==> src/rtl/spi_master_driver.sv <==
// Command-level SPI master: takes one RAM command per host handshake,
// frames it onto MOSI/SS_n and, for read-data commands, collects the
// 8-bit MISO reply and reports it on a one-cycle response strobe.
module spi_master_driver #(
   parameter int RD_WAIT  = 2,
   parameter int IDLE_GAP = 1
) (
   input  logic       clk,
   input  logic       rst_n,
   input  logic       cmd_valid,
   output logic       cmd_ready,
   input  logic [1:0] cmd_type,
   input  logic [7:0] cmd_data,
   output logic       rsp_valid,
   output logic [7:0] rsp_data,
   output logic       busy,
   output logic       MOSI,
   input  logic       MISO,
   output logic       SS_n
);

   typedef enum logic [2:0] {
      IDLE  = 3'd0,
      SEL   = 3'd1,
      SHIFT = 3'd2,
      WAIT  = 3'd3,
      RECV  = 3'd4,
      GAP   = 3'd5
   } state_t;

   // Counter reload values: each counter counts down to zero inclusive
   localparam logic [3:0] WAIT_LD = 4'(RD_WAIT - 1);
   localparam logic [3:0] GAP_LD  = 4'(IDLE_GAP - 1);

   state_t      state;
   logic [10:0] sreg;
   logic [3:0]  cnt;
   logic        rd;

   // Frame sequencer; every output is registered straight from this block
   always_ff @(posedge clk) begin
      if (!rst_n) begin
         state     <= IDLE;
         sreg      <= '0;
         cnt       <= '0;
         rd        <= 1'b0;
         cmd_ready <= 1'b0;
         busy      <= 1'b0;
         SS_n      <= 1'b1;
         MOSI      <= 1'b0;
         rsp_valid <= 1'b0;
         rsp_data  <= 8'h00;
      end else begin
         rsp_valid <= 1'b0;
         case (state)
            IDLE: begin
               if (cmd_valid && cmd_ready) begin
                  // rw select bit is cmd_type[1], sent ahead of the type field
                  sreg      <= {cmd_type[1], cmd_type, cmd_data};
                  rd        <= &cmd_type;
                  cmd_ready <= 1'b0;
                  busy      <= 1'b1;
                  SS_n      <= 1'b0;
                  MOSI      <= 1'b0;
                  state     <= SEL;
               end else begin
                  cmd_ready <= 1'b1;
               end
            end
            // Slave's command-check cycle has MOSI low; first bit goes out now
            SEL: begin
               MOSI  <= sreg[10];
               sreg  <= {sreg[9:0], 1'b0};
               cnt   <= 4'd10;
               state <= SHIFT;
            end
            SHIFT: begin
               if (cnt == 4'd0) begin
                  MOSI <= 1'b0;
                  if (rd) begin
                     cnt   <= WAIT_LD;
                     state <= WAIT;
                  end else begin
                     SS_n  <= 1'b1;
                     busy  <= 1'b0;
                     cnt   <= GAP_LD;
                     state <= GAP;
                  end
               end else begin
                  MOSI <= sreg[10];
                  sreg <= {sreg[9:0], 1'b0};
                  cnt  <= cnt - 4'd1;
               end
            end
            // Slave turnaround; MISO is not looked at here
            WAIT: begin
               if (cnt == 4'd0) begin
                  cnt   <= 4'd7;
                  state <= RECV;
               end else begin
                  cnt <= cnt - 4'd1;
               end
            end
            // Reply is shifted straight into rsp_data, MSB first
            RECV: begin
               rsp_data <= {rsp_data[6:0], MISO};
               if (cnt == 4'd0) begin
                  rsp_valid <= 1'b1;
                  SS_n      <= 1'b1;
                  busy      <= 1'b0;
                  cnt       <= GAP_LD;
                  state     <= GAP;
               end else begin
                  cnt <= cnt - 4'd1;
               end
            end
            GAP: begin
               if (cnt == 4'd0) begin
                  cmd_ready <= 1'b1;
                  state     <= IDLE;
               end else begin
                  cnt <= cnt - 4'd1;
               end
            end
            default: state <= IDLE;
         endcase
      end
   end

endmodule

==> config.mk <==
export PLATFORM = ihp-sg13g2
export DESIGN_NAME = spi_master_driver
export DESIGN_NICKNAME = d
export VERILOG_FILES = /design/src/rtl/spi_master_driver.sv
export SDC_FILE = /design/constraint.sdc
export NUM_CORES = 1
export LEC_CHECK = 0
export ABC_AREA = 1
export ABC_CLOCK_PERIOD_IN_PS = 1150
export BUFFER_PORTS_ARGS = -buffer_cell sg13g2_buf_2
export CELL_PAD_IN_SITES_DETAIL_PLACEMENT = 2
export CELL_PAD_IN_SITES_GLOBAL_PLACEMENT = 2
export CORE_AREA = 20 20 115 118
export CTS_CLUSTER_DIAMETER = 120
export CTS_CLUSTER_SIZE = 7
export DETAILED_ROUTE_END_ITERATION = 10
export DIE_AREA = 0 0 135 138
export PLACE_DENSITY_LB_ADDON = 0.1
export SETUP_SLACK_MARGIN = 0.02
export SYNTH_ARGS = -nofsm -noshare
export SYNTH_HDL_FRONTEND = slang
export SYNTH_SLANG_ARGS = --single-unit
==> constraint.sdc <==
create_clock -name clk -period 1.15 [get_ports clk]
set_input_delay 0 -clock clk [delete_from_list [all_inputs] [get_ports clk]]
set_output_delay 0 -clock clk [all_outputs]
set_load 0.02 [all_outputs]
==> ihp-sg13g2_excerpts/config.mk <==
# Excerpt of ihp-sg13g2/config.mk
# A value set with ?= is a default, which the design's own settings replace.
export DONT_USE_CELLS += \
sg13g2_lgcp_1 \
sg13g2_sighold \
sg13g2_slgcp_1 \
sg13g2_dfrbp_2
export CORE_MARGIN ?= 17.5
export PLACE_DENSITY ?= 0.65
export MIN_ROUTING_LAYER    ?= Metal2
export MAX_ROUTING_LAYER    ?= Metal5
==> ihp-sg13g2_excerpts/tech.lef <==
# Excerpt of ihp-sg13g2/lef/sg13g2_tech.lef
LAYER Metal2
  TYPE ROUTING ;
  DIRECTION VERTICAL ;
  PITCH 0.48 ;
  WIDTH 0.20 ;
END Metal2
LAYER Metal3
  TYPE ROUTING ;
  DIRECTION HORIZONTAL ;
  PITCH 0.42 ;
  WIDTH 0.20 ;
END Metal3
LAYER Metal4
  TYPE ROUTING ;
  DIRECTION VERTICAL ;
  PITCH 0.48 ;
  WIDTH 0.20 ;
END Metal4
LAYER Metal5
  TYPE ROUTING ;
  DIRECTION HORIZONTAL ;
  PITCH 0.42 ;
  WIDTH 0.20 ;
END Metal5
# Excerpt of ihp-sg13g2/lef/sg13g2_stdcell.lef
SITE CoreSite
  CLASS CORE ;
  SIZE 0.48 BY 3.78 ;
END CoreSite
==> ihp-sg13g2_excerpts/setRC.tcl <==
# Excerpt of ihp-sg13g2/setRC.tcl
# kohm/um and pF/um, for estimates until the routed wires are extracted.
set_layer_rc -layer Metal2 -resistance 2.53519E-03 -capacitance 1.69121E-04
set_layer_rc -layer Metal3 -resistance 1.54329E-03 -capacitance 1.82832E-04
set_layer_rc -layer Metal4 -resistance 6.31424E-04 -capacitance 1.66454E-04
set_layer_rc -layer Metal5 -resistance 6.84051E-04 -capacitance 8.57431E-05
set_wire_rc -signal -resistance 2.07259E-03 -capacitance 1.73072E-04
set_wire_rc -clock -resistance 2.48603E-03 -capacitance 1.44812E-04
==> ihp-sg13g2_excerpts/cells.lib <==
/* An excerpt, not the whole library; the values are those that the flow read. Cells: for some kinds
   of gate, the type with the most total area after synthesis of the first run. It also covers part
   of the worst setup path after synthesis of the first run. Delay tables are given for some arcs of
   that path, cut to the rows and columns near its slews and loads. Where several tables fit an
   arc's edges, the slowest sets its delay; tables that set no delay on this path are left out.
   Everything else is left out. */
/* ihp-sg13g2/lib/sg13g2_stdcell_typ_1p20V_25C.lib */
library (sg13g2_stdcell_typ_1p20V_25C) {
  delay_model : table_lookup;
  capacitive_load_unit (1,pf);
  leakage_power_unit : "1pW";
  time_unit : "1ns";
  voltage_unit : "1V";
  nom_temperature : 25;
  nom_voltage : 1.2;
  operating_conditions (sg13g2_stdcell_typ_1p20V_25C) {
    process : 1;
    temperature : 25;
    voltage : 1.2;
  }
  lu_table_template (TIMING_DELAY_7x7ds1) {
    variable_1 : input_net_transition;
    variable_2 : total_output_net_capacitance;
  }
  cell (sg13g2_a21oi_1) {
    area : 9.072;
    cell_leakage_power : 114.477;
    pin (Y) {
      direction : "output";
      function : "!((A1*A2)+B1)";
    }
    pin (A1) {
      direction : "input";
      capacitance : 0.00301392;
    }
    pin (A2) {
      direction : "input";
      capacitance : 0.00304949;
    }
    pin (B1) {
      direction : "input";
      capacitance : 0.00287829;
    }
  }
  cell (sg13g2_buf_8) {
    area : 23.5872;
    pin (X) {
      direction : "output";
      function : "A";
      timing () {
        related_pin : "A";
        timing_sense : positive_unate;
        timing_type : combinational;
        cell_fall (TIMING_DELAY_7x7ds1) {
          index_1 ("0.0186, 0.0966");
          index_2 ("0.001, 0.1872");
          values ( \
            "0.0630408, 0.128584", \
            "0.100198, 0.166951" \
          );
        }
      }
    }
    pin (A) {
      direction : "input";
      capacitance : 0.00856578;
    }
  }
  cell (sg13g2_dfrbpq_1) {
    area : 48.9888;
    cell_leakage_power : 510.516;
    pin (Q) {
      direction : "output";
      function : "IQ";
      timing () {
        related_pin : "CLK";
        timing_sense : non_unate;
        timing_type : rising_edge;
        cell_rise (TIMING_DELAY_7x7ds1) {
          index_1 ("0.0186, 0.0966");
          index_2 ("0.0234, 0.039, 0.0648");
          values ( \
            "0.221556, 0.264872, 0.336742", \
            "0.259702, 0.303134, 0.374646" \
          );
        }
      }
    }
    pin (CLK) {
      direction : "input";
      capacitance : 0.00276968;
    }
    pin (D) {
      direction : "input";
      capacitance : 0.00141962;
    }
    pin (RESET_B) {
      direction : "input";
      capacitance : 0.00508666;
    }
    ff (IQ,IQN) {
      clear : "RESET_B'";
      clocked_on : "CLK";
      next_state : "D";
    }
  }
  cell (sg13g2_inv_1) {
    area : 5.4432;
    pin (Y) {
      direction : "output";
      function : "!(A)";
      timing () {
        related_pin : "A";
        timing_sense : negative_unate;
        timing_type : combinational;
        cell_fall (TIMING_DELAY_7x7ds1) {
          index_1 ("0.0186, 0.0966, 0.174");
          index_2 ("0.001, 0.0234, 0.039");
          values ( \
            "0.0198838, 0.0721482, 0.106608", \
            "0.0396842, 0.11785, 0.155482", \
            "0.0504068, 0.151895, 0.196172" \
          );
        }
      }
    }
    pin (A) {
      direction : "input";
      capacitance : 0.00286745;
    }
  }
  cell (sg13g2_nand2_1) {
    area : 7.2576;
    cell_leakage_power : 81.2456;
    pin (Y) {
      direction : "output";
      function : "!(A*B)";
      timing () {
        related_pin : "A";
        timing_sense : negative_unate;
        timing_type : combinational;
        cell_fall (TIMING_DELAY_7x7ds1) {
          index_1 ("0.0186, 0.0966");
          index_2 ("0.001, 0.0234");
          values ( \
            "0.0301493, 0.124142", \
            "0.0529312, 0.165599" \
          );
        }
      }
    }
    pin (A) {
      direction : "input";
      capacitance : 0.00288593;
    }
    pin (B) {
      direction : "input";
      capacitance : 0.00297812;
    }
  }
  cell (sg13g2_nor2_1) {
    area : 7.2576;
    pin (Y) {
      direction : "output";
      function : "!(A+B)";
      timing () {
        related_pin : "A";
        timing_sense : negative_unate;
        timing_type : combinational;
        cell_rise (TIMING_DELAY_7x7ds1) {
          index_1 ("0.0186, 0.0966, 0.174");
          index_2 ("0.001, 0.0234, 0.039");
          values ( \
            "0.0419479, 0.172917, 0.262696", \
            "0.0656106, 0.20404, 0.294121", \
            "0.078468, 0.231196, 0.322426" \
          );
        }
      }
    }
    pin (A) {
      direction : "input";
      capacitance : 0.00304068;
    }
    pin (B) {
      direction : "input";
      capacitance : 0.00291906;
    }
  }
  cell (sg13g2_nor2_2) {
    area : 10.8864;
    pin (Y) {
      direction : "output";
      function : "!(A+B)";
      timing () {
        related_pin : "A";
        timing_sense : negative_unate;
        timing_type : combinational;
        cell_fall (TIMING_DELAY_7x7ds1) {
          index_1 ("0.0186, 0.0966, 0.174");
          index_2 ("0.001, 0.0234");
          values ( \
            "0.0236448, 0.0508169", \
            "0.0488899, 0.091966", \
            "0.0630889, 0.119788" \
          );
        }
      }
    }
    pin (A) {
      direction : "input";
      capacitance : 0.00580332;
    }
    pin (B) {
      direction : "input";
      capacitance : 0.00560432;
    }
  }
  cell (sg13g2_o21ai_1) {
    area : 9.072;
    cell_leakage_power : 126.64;
    pin (Y) {
      direction : "output";
      function : "!((A1+A2)*B1)";
      timing () {
        related_pin : "B1";
        timing_sense : negative_unate;
        timing_type : combinational;
        when : "(!A1 * A2)";
        cell_fall (TIMING_DELAY_7x7ds1) {
          index_1 ("0.0186, 0.0966");
          index_2 ("0.001, 0.0234");
          values ( \
            "0.0305325, 0.125421", \
            "0.0513187, 0.164905" \
          );
        }
      }
    }
    pin (A1) {
      direction : "input";
      capacitance : 0.00337155;
    }
    pin (A2) {
      direction : "input";
      capacitance : 0.0033406;
    }
    pin (B1) {
      direction : "input";
      capacitance : 0.00320963;
    }
  }
}
---- After elaboration in Yosys (flattened, before gate mapping) ----
Cells that the tools add are included.
W data, S select, Z words.
storage, ports and cells
  output and inout bits ................... 13
  logic and storage cells ................. 71
  flip-flop bits (word level) ............. 32
  input port bits ......................... 14
operators by class
  $add $sub $neg .......................... 1
  equal/unequal tests ..................... 13
  muxes and demuxes ....................... 31
  reductions and logical operators ........ 16
operators with widths
  cell                   count
  $pmux W11 S3           1
  $mux W11               2
  $pmux W4 S5            1
  $mux W3                6
  $pmux W3 S6            1
  $mux W4                4
  $ne A2 B2 Y1 const B   8
  $mux W1                12
  $reduce_and A2 Y1      6
  $reduce_and A5 Y1      2
  $pmux W1 S3            3
  $eq A3 B2 Y1 const B   2
  $eq A3 B3 Y1 const B   2
  $reduce_bool A3 Y1     2
  $reduce_bool A5 Y1     1
  $logic_not A4 Y1       1
  $sub A4 B1 Y4 const B  1
  $eq A3 B1 Y1 const B   1
  $logic_not A3 Y1       1
  $reduce_and A3 Y1      1
  $pmux W1 S2            1
  $reduce_bool A2 Y1     1
  $logic_and A1 B1 Y1    1

---- Logic depth before layout (Yosys ltp) ----
Gate-level depths: netlist of the first run.
  depth in word-level cells ............... 3
  depth in mapped cells ................... 10
  mapped depth without buffers ............ 10

---- Worst setup path after synthesis of the first run ----
Ideal clock, no wire load.
  path type ............................... register -> register
  start ................................... reg state[1]
  end ..................................... reg sreg[0]
  arrival ................................. 0.845 ns
  setup slack ............................. 0.184 ns
  data required time ...................... 1.029 ns
  cell stages (with the launch flop) ...... 10
  buffers on the path ..................... 1
  clock period less this slack ............ 0.966 ns
  setup time .............................. 0.121 ns
  cells stage by stage .................... dfrbpq_1 inv_1 nor2_2 nand2_1 nor2_1 nor2_2 buf_8 nand2_1 o21ai_1 nor2_1
on the way
  cells in the longest elaborated chain, start to end .. 3
  elaborated cells between the ends (all ways) .. 8
ends and longest elaborated chain
  item                                                          RTL line  source
  start: declaration                                            35        state_t state;
  start signal: assignment                                      43        state <= IDLE;
  start signal: assignment                                      65        state <= SEL;
  start signal: assignment                                      75        state <= SHIFT;
  $eq A3 B2 Y1, or another cell as far along                    55        case (state)
  $ne A2 B2 Y1 (no line) or $reduce_bool A3 Y1 (tied branches)  -
  $reduce_and A3 Y1 (no line)                                   -
  end signal: assignment                                        59        sreg <= {cmd_type[1], cmd_type, cmd_data};
  end signal: assignment                                        73        sreg <= {sreg[9:0], 1'b0};
  end signal: assignment                                        91        sreg <= {sreg[9:0], 1'b0};
  end: declaration                                              36        logic [10:0] sreg;
Several ways; a longest one is shown, not always the timed one.
A chain may end at the register's enable or synchronous reset.

---- Worst setup path after layout of the first run ----
  start ................................... reg cnt[1]
  end ..................................... reg state[0]
on the way
  cells in the longest elaborated chain, start to end .. 3
  elaborated cells between the ends (all ways) .. 6
ends and longest elaborated chain
  item                             RTL line  source
  start: declaration               37        logic [3:0] cnt;
  start signal: assignment         92        cnt <= cnt - 4'd1;
  start signal: assignment         101       cnt <= cnt - 4'd1;
  start signal: assignment         114       cnt <= cnt - 4'd1;
  $logic_not A4 Y1 (*)             -
  $ne A2 B2 Y1 (no line)           -
  $reduce_and A5 Y1 (no line) (*)  -
  end signal: assignment           82        state <= WAIT;
  end signal: assignment           99        state <= RECV;
  end signal: assignment           120       state <= IDLE;
Every way passes the cells marked *; elsewhere a longest branch is shown, timed or not.

---- Use of the excerpt's cells after synthesis of the first run ----
cells by type
  cell              count  area (µm²)
  dfrbpq_1          32     1,567.6
  a21oi_1           32     290.3
  nand2_1           36     261.3
  o21ai_1           26     235.9
  nor2_1            23     166.9
  inv_1             19     103.4
  buf_8             4      94.3
  nor2_2            4      43.5
  other types (14)  44     451.7
  total             220    3,215.0

---- Slew, load and delay along the worst setup path after synthesis of the first run ----
Ideal clock, no wire load.
start of the path
  path type ............................... register -> register
  launch clock arrival .................... 0.0000 ns
arcs
  cell      arc     transitions  slew at the input (ns)  fanout  output load (pF)  cell delay (ns)  output arrival (ns)
  dfrbpq_1  CLK->Q  rise->rise   0.0000                  7       0.0266            0.2214           0.2214
  inv_1     A->Y    rise->fall   0.1161                  3       0.0112            0.0805           0.3020
  nor2_2    B->Y    fall->rise   0.0578                  3       0.0088            0.0676           0.3696
  nand2_1   A->Y    rise->fall   0.0606                  3       0.0090            0.0795           0.4491
  nor2_1    A->Y    fall->rise   0.0686                  2       0.0087            0.1037           0.5528
  nor2_2    A->Y    rise->fall   0.0931                  3       0.0197            0.0830           0.6358
  buf_8     A->X    fall->fall   0.0558                  10      0.0312            0.0915           0.7273
  nand2_1   A->Y    fall->rise   0.0284                  1       0.0033            0.0322           0.7595
  o21ai_1   B1->Y   rise->fall   0.0300                  1       0.0028            0.0416           0.8011
  nor2_1    B->Y    fall->rise   0.0389                  1       0.0014            0.0439           0.8450
end of the path
  arrival ................................. 0.8450 ns
  data required time ...................... 1.0295 ns
  setup slack ............................. 0.1845 ns

==> results of run 1 <==
flip-flops by register name (all words and copies together) (netlist names):
signal,count
cmd_ready,1
busy,1
rsp_data,8
state,3
rd,1
SS_n,1
sreg,11
cnt,4
MOSI,1
rsp_valid,1
how the worst max path moves through the flow:
stage               startpoint       end  cells after the start
floorplan             state[1]   sreg[0]                      9
global placement      state[1]    cnt[2]                     11
detailed placement    state[1]    cnt[2]                     11
CTS                   state[1]   sreg[4]                      8
global route            cnt[1]  state[0]                      9
finish                  cnt[1]  state[0]                      9
cells by family (layout without fill, tap and decap cells):
kind of cell / after synthesis / count (layout)
DFF: 32 / 32
other: 1 / 32
and+or+nand+nor: 92 / 92
xor gates and xnor gates: 2 / 2
buffers and inverters: 32 / 108
AOI/OAI and AO/OA: 61 / 61
metrics by stage:
step / worst slack, ps / power, mW / setup TNS, ps / instance area [um^2] / cells
global placement: 10.7 / 3.77 / 0 / 3760 / 295
global route: -22.0 / 4.99 / -81.6 / 4240 / 327
finish: 80.9 / 4.66 / 0 / 4240 / 327
detailed placement: -16.5 / 3.82 / -16.5 / 3760 / 295
CTS: 27.8 / 4.50 / 0 / 4090 / 318
floorplan: 184 / 3.37 / 0 / 3440 / 251
cell type report:
type / instances / area (um^2)
sequential: 32 / 1580
fill: 629 / 4700
tie: 32 / 232
timing repair buffer: 78 / 758
multi-input combinational: 155 / 1410
clock buffer: 9 / 131
inverter: 21 / 134
worst min-delay path: cells and delay by family:
kind                   cells  cell delay (ps)
AO/OA/AOI/OAI              1               40
buffers and inverters      1               60
AND/OR/NAND/NOR            3              120
layout by cell type, fill, tap and decap left out, drive strengths merged:
master,count
inv,21
nor2b,11
a21oi,32
dfrbpq,32
o21ai,26
buf,78
nand2b,1
nor3,6
xnor2,2
dlygate4sd3,9
nand3,8
tiehi,32
a21o,1
nor2,27
nand2,39
a22oi,2
power groups by stage:
stage	clock network (mW)	logic, mW	registers (mW)
6_report	0.548	2.01	2.11
5_1_grt	0.617	2.24	2.14
4_1_cts	0.574	1.82	2.11
3_5_place_dp	0	1.70	2.12
3_3_place_gp	0	1.66	2.11
2_1_floorplan	0	1.25	2.12
routing by layer:
layer	GRT usage	up-vias	share of wire
Metal1	-	928	-
Metal4	0	3	0.0036
Metal2	0.146	697	0.62
Metal3	0.0821	10	0.37
Metal5	0	-	0.0063
timing repair:
item | 4_1_cts | 5_1_grt
setup buffers | 5 | 9
hold buffers | 9 | 0
resized for setup | 3 | 22
endpoints found under the setup margin | 16 | 21
pin swaps | 1 | 5
hold endpoints to repair | 8 | 0
==> results.yml, run 1 <==
setup_path:
  reg2reg_from: "cnt[1]"
  cp.required_ps: 1250
  crit_arrival_ps: 1170
  crit_slowest_cell: "dfrbpq_2"
  rr_worst_depth: 9
  crit_path_end_kind: "flip-flop"
  cp_max_fo: 4
  start_kind: "flip-flop"
  path_class: "flip-flop to flip-flop"
  timing.rr.end: "state[0]"
  crit_family: "simple AND/OR/NAND/NOR gates"
  r2r_slack_ps: 80
  path_cells: "nor2_2 -> nand3_1 -> buf_1 -> buf_1 -> buf_1 -> nand2_2 -> nand2_2 -> nand2_1 -> nor2b_2"
  path_common_cell: "buf_1"
  cp_slowest_stage_delay_ps: 190
  critical_path_buf_inv_count: 3
route:
  num_vias: 1638
  drt_iter0_drc: 58
  final_antenna_net_count: 0
  drt_wl_total_um: 7280
  wl_per_cell_um: 22.2
  drt-pass1-iter-count: 4
  drc_errors: 0
  vias_per_cell: 5.01
  wl_metal3_um: 2720
  dr_wl_metal4_um: 26
  wirelength_metal2_um: 4480
logic_synthesis:
  synthesis.instances: 220
  synth.most_common_cell: "nand2_1"
  synth-simple-area-share: 0.235
  synth_compound_area_frac: 0.174
  synth_top_area_cell: "dfrbpq_1"
  synth_common_cells: "36 x nand2_1, 32 x a21oi_1, 32 x dfrbpq_1"
  synthesis.area_mm2: 0.00322
  muxShareOfSynthArea: 0
  ys_types: 22
  synth_flop_cell: "dfrbpq_1"
  ys_warn_count: 1
  synth_xor_area_frac: 0.00903
  ys_ff_latch: 32
  synth_comb_area_leader: "simple AND/OR/NAND/NOR gates"
  syn_avg_cell_area_um2: 14.6
  yosys-top-cells-area: "dfrbpq_1 49%, a21oi_1 9.0%, nand2_1 8.1%, o21ai_1 7.3%, nor2_1 5.2%"
  seq_area_frac_synth: 0.488
  synth_top_area_frac: 0.488
floorplanning:
  fp.dieW_um: 135
  coreArea_mm2: 0.00894
  core.rowCount: 25
  io_pins: 27
  die_h_um: 138
  die-area_mm2: 0.0186
  start_util: 0.360
  num_tap_cells: 0
global_routing:
  grt_pass1_wl_um: 11400
  grt_max_degree: 9
  antenna_found_initial: 0
  grt_overflow: 0
  track_usage: 0.0553
  first_global_vias: 1825
power:
  p_leak_nw: 302
  p_sw_mw: 1.54
  p_int_mw: 3.12
  combPwrFrac: 0.431
  clkPwrFrac: 0.118
  ir_drop_v: 0.00698
  power_density_mw_per_mm2: 1100
  pwr-share-seq: 0.452
  switching_share: 0.331
timing:
  rsz0062_at_grt: "yes"
  fanout_violations: 0
  slew_headroom: 0.909
  setup_viol: 0
  min_period_ps: 1070
  tightest_slew_ps: 229
  drv_slew: 0
  fin_crit_sh: 0.930
  fin_skew_ps: 5.96
  finalHoldViolCount: 0
  timing.hold.ws_ps: 38.6
  max_freq_ghz: 0.935
clock_network:
  cts_buffers: 9
  clk_pin_slew_ps: 40
  clock_latency_ps: 220
  clk_root_buffer_cell: "buf_4"
  clock_sinks: 32
  cts_tree: "built"
  clockBufferDepth: 2
  h-tree-depth: 3
final_layout:
  diodes: 0
  areaGrowthSynthToFinish_pct: 31.9
  nets: 343
  final_util: 0.475
  drive_gt1_frac: 0.242
min_path:
  min_path_cells: 5
  whs_endpoint: "sreg[0]"
  worstHoldStart: "cmd_data[0]"
  hold_path_class: "input pin to flip-flop"
flow_run:
  maxCapViolCount: 0
status:
  outcome: "finished, final reports clean"
placement:
  port_buffers: 26
  hpwl_um: 5300
  gp_congestion: 0.494
(Power assumes the default switching activity.)
==> inputs of run 2 (changes only) <==
==> constraint.sdc (replaced) <==
create_clock -name clk -period 1.15 [get_ports clk]
set_input_delay 0.23 -clock clk [delete_from_list [all_inputs] [get_ports clk]]
set_output_delay 0.23 -clock clk [all_outputs]
set_load 0.02 [all_outputs]
==> run 2 against run 1 <==
Effect of this change: power is 1.9% lower; critical path depth did not move; sequential share of layout area is 1.8 points higher; cell count is 4.0% lower; first-iteration DRC count fell by 33%; largest power group unchanged; sequential power is essentially flat; global-route usage is 0.35 points lower; critical path type unchanged; clock skew shrank 2.9 ps; register-to-register slack about the same; via count shrank 1.4%; fmax fell by 0.83%.
==> results.yml, run 2 (same netlist as run 1, synthesis figures left out) <==
placement:
  gp_congestion: 0.497
  port_buffers: 26
  dp_slack_ps: -10.7
  hpwl_um: 5410
  place_inst: 295
final_layout:
  final_cell_mix: "34 x nand2_1, 32 x tiehi, 31 x a21oi_1"
  area.sequential_mm2: 0.00157
  nets: 330
  diodes: 0
  reg_top3: "sreg x11, rsp_data x8, cnt x4"
  largest_reg_flops: 11
  fin_cells: 314
  areaGrowthSynthToFinish_pct: 25.8
  fillers: 636
  regMostFlops: "sreg"
  mostFrequentLayoutCell: "nand2_1"
  drive_gt1_frac: 0.220
  multiInputGateArea_mm2: 0.00138
clock_network:
  clk_root_buffer_cell: "buf_4"
  clockBufferDepth: 2
  cts_hold_buf: 0
  clock_latency_ps: 220
  cts_buffers: 9
  clock_sinks: 32
  h-tree-depth: 3
  cts_tree: "built"
  clk_pin_slew_ps: 40
timing:
  setup_viol: 0
  fin_skew_ps: 3.10
  max_freq_ghz: 0.928
  slew_headroom: 0.915
  fanout_violations: 0
  tightest_slew_ps: 212
  fin_crit_sh: 0.937
  rsz0062_at_grt: "yes"
  drv_slew: 0
  min_period_ps: 1080
  timing.hold.ws_ps: 216
  layout_setup_ws_ps: 71.9
  finalHoldViolCount: 0
min_path:
  hold_path_class: "input pin to flip-flop"
setup_path:
  cp_slowest_stage_delay_ps: 190
  path_class: "flip-flop to flip-flop"
  timing.rr.end: "cnt[0]"
  crit_arrival_ps: 1180
  crit_path_end_kind: "flip-flop"
  crit_family: "buffers and inverters"
  cp.required_ps: 1260
  reg2reg_from: "state[1]"
  crit_path_start: "state[1]"
  critical_path_buf_inv_count: 4
  path_cells: "buf_8 -> nor2_2 -> buf_1 -> nand2_1 -> inv_1 -> nor3_2 -> buf_8 -> o21ai_1 -> nor2_1"
  start_kind: "flip-flop"
  r2r_slack_ps: 70
  rr_worst_depth: 9
  worstSetupEndpoint: "cnt[0]"
  path_common_cell: "buf_8"
  crit_cells: 9
  cp_max_fo: 5
  crit_slowest_cell: "dfrbpq_2"
route:
  dr_wl_metal4_um: 37
  wl_per_cell_um: 21.6
  wl_metal3_um: 2780
  drc_errors: 0
  final_antenna_net_count: 0
  vias_per_cell: 5.14
  num_vias: 1615
  drt-pass1-iter-count: 4
  wirelength_metal2_um: 3980
  drt_wl_total_um: 6800
  drt_iter0_drc: 39
floorplanning:
  core.rowCount: 25
  fp.dieW_um: 135
  io_pins: 27
  coreArea_mm2: 0.00894
  die_h_um: 138
  die-area_mm2: 0.0186
  start_util: 0.360
  num_tap_cells: 0
power:
  power_mw: 4.57
  p_leak_nw: 311
  ir_drop_v: 0.0105
  power_density_mw_per_mm2: 1130
global_routing:
  antenna_found_initial: 0
  first_global_vias: 1782
  grt_overflow: 0
  track_usage: 0.0519
  grt_max_degree: 9
  grt_pass1_wl_um: 10700
status:
  outcome: "finished, final reports clean"
flow_run:
  maxCapViolCount: 0
run 2: cell types whose count changed in the layout (fill, tap and decap cells not counted), moves of 3 or more:
cell,before,now
inv_1,16,19
dlygate4sd3_1,9,0
buf_1,33,29
inv_2,4,1
nand2_1,31,34
nand2_2,8,5
run 2: power by group:
| part | total (mW) | internal, mW | switching, mW |
|---|---|---|---|
| sequential | 2.10 | 1.97 | 0.133 |
| combinational | 1.93 | 0.841 | 1.09 |
| clock | 0.545 | 0.285 | 0.259 |
| total | 4.57 | 3.09 | 1.48 |
run 2: final cells by class:
| type | instances | area share |
|---|---|---|
| repair buffers | 65 | 0.148 |
| multi-input cells | 155 | 0.341 |
| tie cells | 32 | 0.0574 |
| clock buffers | 9 | 0.0323 |
| flip-flops and latches | 32 | 0.389 |
| inverters | 21 | 0.0319 |
run 2: worst reg2reg max path, stage by stage, from the launching register on:
cell and delay, ps:
dfrbpq_2 190, buf_8 80, nor2_2 110, buf_1 100
nand2_1 70, inv_1 100, nor3_2 70, buf_8 90
o21ai_1 90, nor2_1 50
run 2: metrics by stage:
stage | util | area [um^2] | setup TNS, ps
finish | 0.453 | 4040 | 0
global route | 0.453 | 4040 | -136
CTS | 0.438 | 3910 | 0
detailed placement | 0.421 | 3760 | -19.7
global placement | 0.421 | 3760 | 0
floorplan | - | 3440 | 0
run 2: layer usage:
layer | share of wire | global-route usage | vias up
Metal1 | - | - | 898
Metal2 | 0.59 | 0.132 | 706
Metal3 | 0.41 | 0.0806 | 11
Metal4 | 0.0054 | 0 | 0
Metal5 | 0 | 0 | -
run 2: how the worst min path moves through the flow:
stage / from / to / slack [ps] / depth (start not counted)
2_1_floorplan: rd / rd / 280 / 2
3_3_place_gp: rsp_data[1] / rsp_data[2] / 290 / 2
3_5_place_dp: rsp_data[4] / rsp_data[5] / 300 / 2
4_1_cts: rst_n / sreg[6] / 200 / 3
5_1_grt: cmd_data[4] / sreg[4] / 200 / 3
6_report: rst_n / sreg[6] / 220 / 3
run 2: repair_timing:
| item | CTS | global route |
|---|---|---|
| pin swaps | 2 | 8 |
| gates resized for setup | 0 | 16 |
| setup buffers | 3 | 7 |
| setup endpoints to repair | 11 | 25 |
==> inputs of run 3 (changes only) <==
==> config.mk (replaced) <==
export PLATFORM = ihp-sg13g2
export DESIGN_NAME = spi_master_driver
export DESIGN_NICKNAME = d
export VERILOG_FILES = /design/src/rtl/spi_master_driver.sv
export SDC_FILE = /design/constraint.sdc
export NUM_CORES = 1
export LEC_CHECK = 0
export ABC_AREA = 1
export ABC_CLOCK_PERIOD_IN_PS = 1150
export CORE_AREA = 20 20 111 114
export CTS_CLUSTER_DIAMETER = 120
export CTS_CLUSTER_SIZE = 7
export DETAILED_ROUTE_END_ITERATION = 10
export DIE_AREA = 0 0 131 134
export DONT_BUFFER_PORTS = 1
export PLACE_DENSITY_LB_ADDON = 0.15
export SETUP_SLACK_MARGIN = 0.02
export SYNTH_ARGS = -nofsm -noshare
export SYNTH_HDL_FRONTEND = slang
export SYNTH_SLANG_ARGS = --single-unit
==> run 3 against run 2 <==
Effect of this change: flip-flop and latch count is the same; sequential power increased by 2%; clock power about the same; combinational power fell by 21%; sequential share of layout area increased by 4.0 points; highest routed layer unchanged; critical endpoint is now sreg[6]; via count down 8.8%; global-route usage shrank 0.49 points; wire length shrank 16%; largest power group unchanged; cell count down 11%; fmax is 2.2% higher.
==> results.yml, run 3 (same netlist as run 1, synthesis figures left out) <==
setup_path:
  start_kind: "flip-flop"
  crit_slowest_cell: "dfrbpq_2"
  critical_path_buf_inv_count: 3
  path_class: "flip-flop to flip-flop"
  cp_max_fo: 8
  r2r_slack_ps: 100
  crit_path_end_kind: "flip-flop"
  crit_arrival_ps: 1150
  cp_slowest_stage_delay_ps: 240
  cp.required_ps: 1250
  crit_family: "simple AND/OR/NAND/NOR gates"
  path_cells: "buf_8 -> inv_8 -> nand3_1 -> nand2_2 -> nor2_2 -> buf_1 -> o21ai_1 -> a21oi_1"
floorplanning:
  num_tap_cells: 0
  start_util: 0.391
  coreArea_mm2: 0.00823
  die_h_um: 134
  fp.dieW_um: 131
  die-area_mm2: 0.0176
  io_pins: 27
  core.rowCount: 24
final_layout:
  fillers: 521
  drive_gt1_frac: 0.119
  multiInputGateArea_mm2: 0.00136
  largest_reg_flops: 11
  final_cell_mix: "35 x nand2_1, 32 x tiehi, 32 x a21oi_1"
  regMostFlops: "sreg"
  reg_top3: "sreg x11, rsp_data x8, cnt x4"
  area.sequential_mm2: 0.00157
  diodes: 0
  final_util: 0.445
  nets: 294
  mostFrequentLayoutCell: "nand2_1"
  areaGrowthSynthToFinish_pct: 13.9
clock_network:
  clock_latency_ps: 230
  cts_tree: "built"
  clk_root_buffer_cell: "buf_4"
  cts_buffers: 9
  clk_pin_slew_ps: 40
  clockBufferDepth: 2
  clock_sinks: 32
  cts_hold_buf: 0
  h-tree-depth: 3
min_path:
  hold_path_class: "input pin to flip-flop"
timing:
  finalHoldViolCount: 0
  max_freq_ghz: 0.948
  fin_crit_sh: 0.917
  tns_ps: 0
  setup_viol: 0
  drv_slew: 0
  min_period_ps: 1050
  fin_skew_ps: 7.26
  fanout_violations: 0
  tightest_slew_ps: 189
  rsz0062_at_grt: "no"
  slew_headroom: 0.925
  timing.hold.ws_ps: 92.9
route:
  drc_errors: 0
  wl_metal3_um: 2400
  drt_wl_total_um: 5680
  drt-pass1-iter-count: 4
  num_vias: 1473
  final_antenna_net_count: 0
  dr_wl_metal4_um: 152
  drt_iter0_drc: 59
  wirelength_metal2_um: 3120
  wl_per_cell_um: 20.4
  vias_per_cell: 5.30
  top_layer_used: "Metal4"
global_routing:
  track_usage: 0.0470
  grt_pass1_wl_um: 8840
  grt_overflow: 0
  first_global_vias: 1456
  antenna_found_initial: 0
  grt_max_degree: 25
power:
  ir_drop_v: 0.0118
  p_leak_nw: 297
  power_density_mw_per_mm2: 1150
placement:
  port_buffers: 0
  gp_congestion: 0.494
  hpwl_um: 4360
flow_run:
  maxCapViolCount: 0
status:
  outcome: "finished, final reports clean"
[run 3: cell count changes in the layout (fill, tap and decap cells not counted), sizes merged]
cell / previous run / this run
buf: 74 / 38
[run 3: final timing paths]
path,start,endpoint,cells after the start
max reg2reg,state[2],sreg[6],8
max,state[2],sreg[6],8
min,rst_n,cnt[0],2
min reg2reg,rd,rd,2
[run 3: cell type report]
cell class | instances | share of cell area
clock buffers | 9 | 0.0357
inverters | 21 | 0.0352
multi-input cells | 155 | 0.370
flip-flops and latches | 32 | 0.429
tie cells | 32 | 0.0634
repair buffers | 29 | 0.0664
[run 3: worst reg2reg max path, stage delays in order, from the launching register on]
cell	delay [ps]
dfrbpq_2	240
buf_8	100
inv_8	20
nand3_1	70
nand2_2	70
nor2_2	130
buf_1	140
o21ai_1	80
a21oi_1	70
[run 3: what timing repair did]
item / CTS / global route
setup buffers: 1 / 4
endpoints found under the setup margin: 1 / 15
gates resized for setup: 1 / 7
pin swaps: 0 / 2
[run 3: per-layer routing]
layer   GRT usage  up-vias
Metal4          0        0
Metal2      0.125      614
Metal3     0.0707       29
Metal1          -      830
Metal5          0        -
[run 3: per-stage QoR]
stage	area [um^2]	setup slack [ps]	std cells	power, mW
6_report	3660	95.5	278	4.21
5_1_grt	3660	15.9	278	4.52
4_1_cts	3600	39.4	274	4.18
3_5_place_dp	3460	35.1	264	3.60
3_3_place_gp	3460	58.5	264	3.59
2_1_floorplan	3440	184	251	3.37
[run 3: power breakdown]
group,switching [mW],internal [mW],total (mW)
clock,0.259,0.285,0.545
combinational,0.900,0.621,1.52
sequential,0.181,1.97,2.15
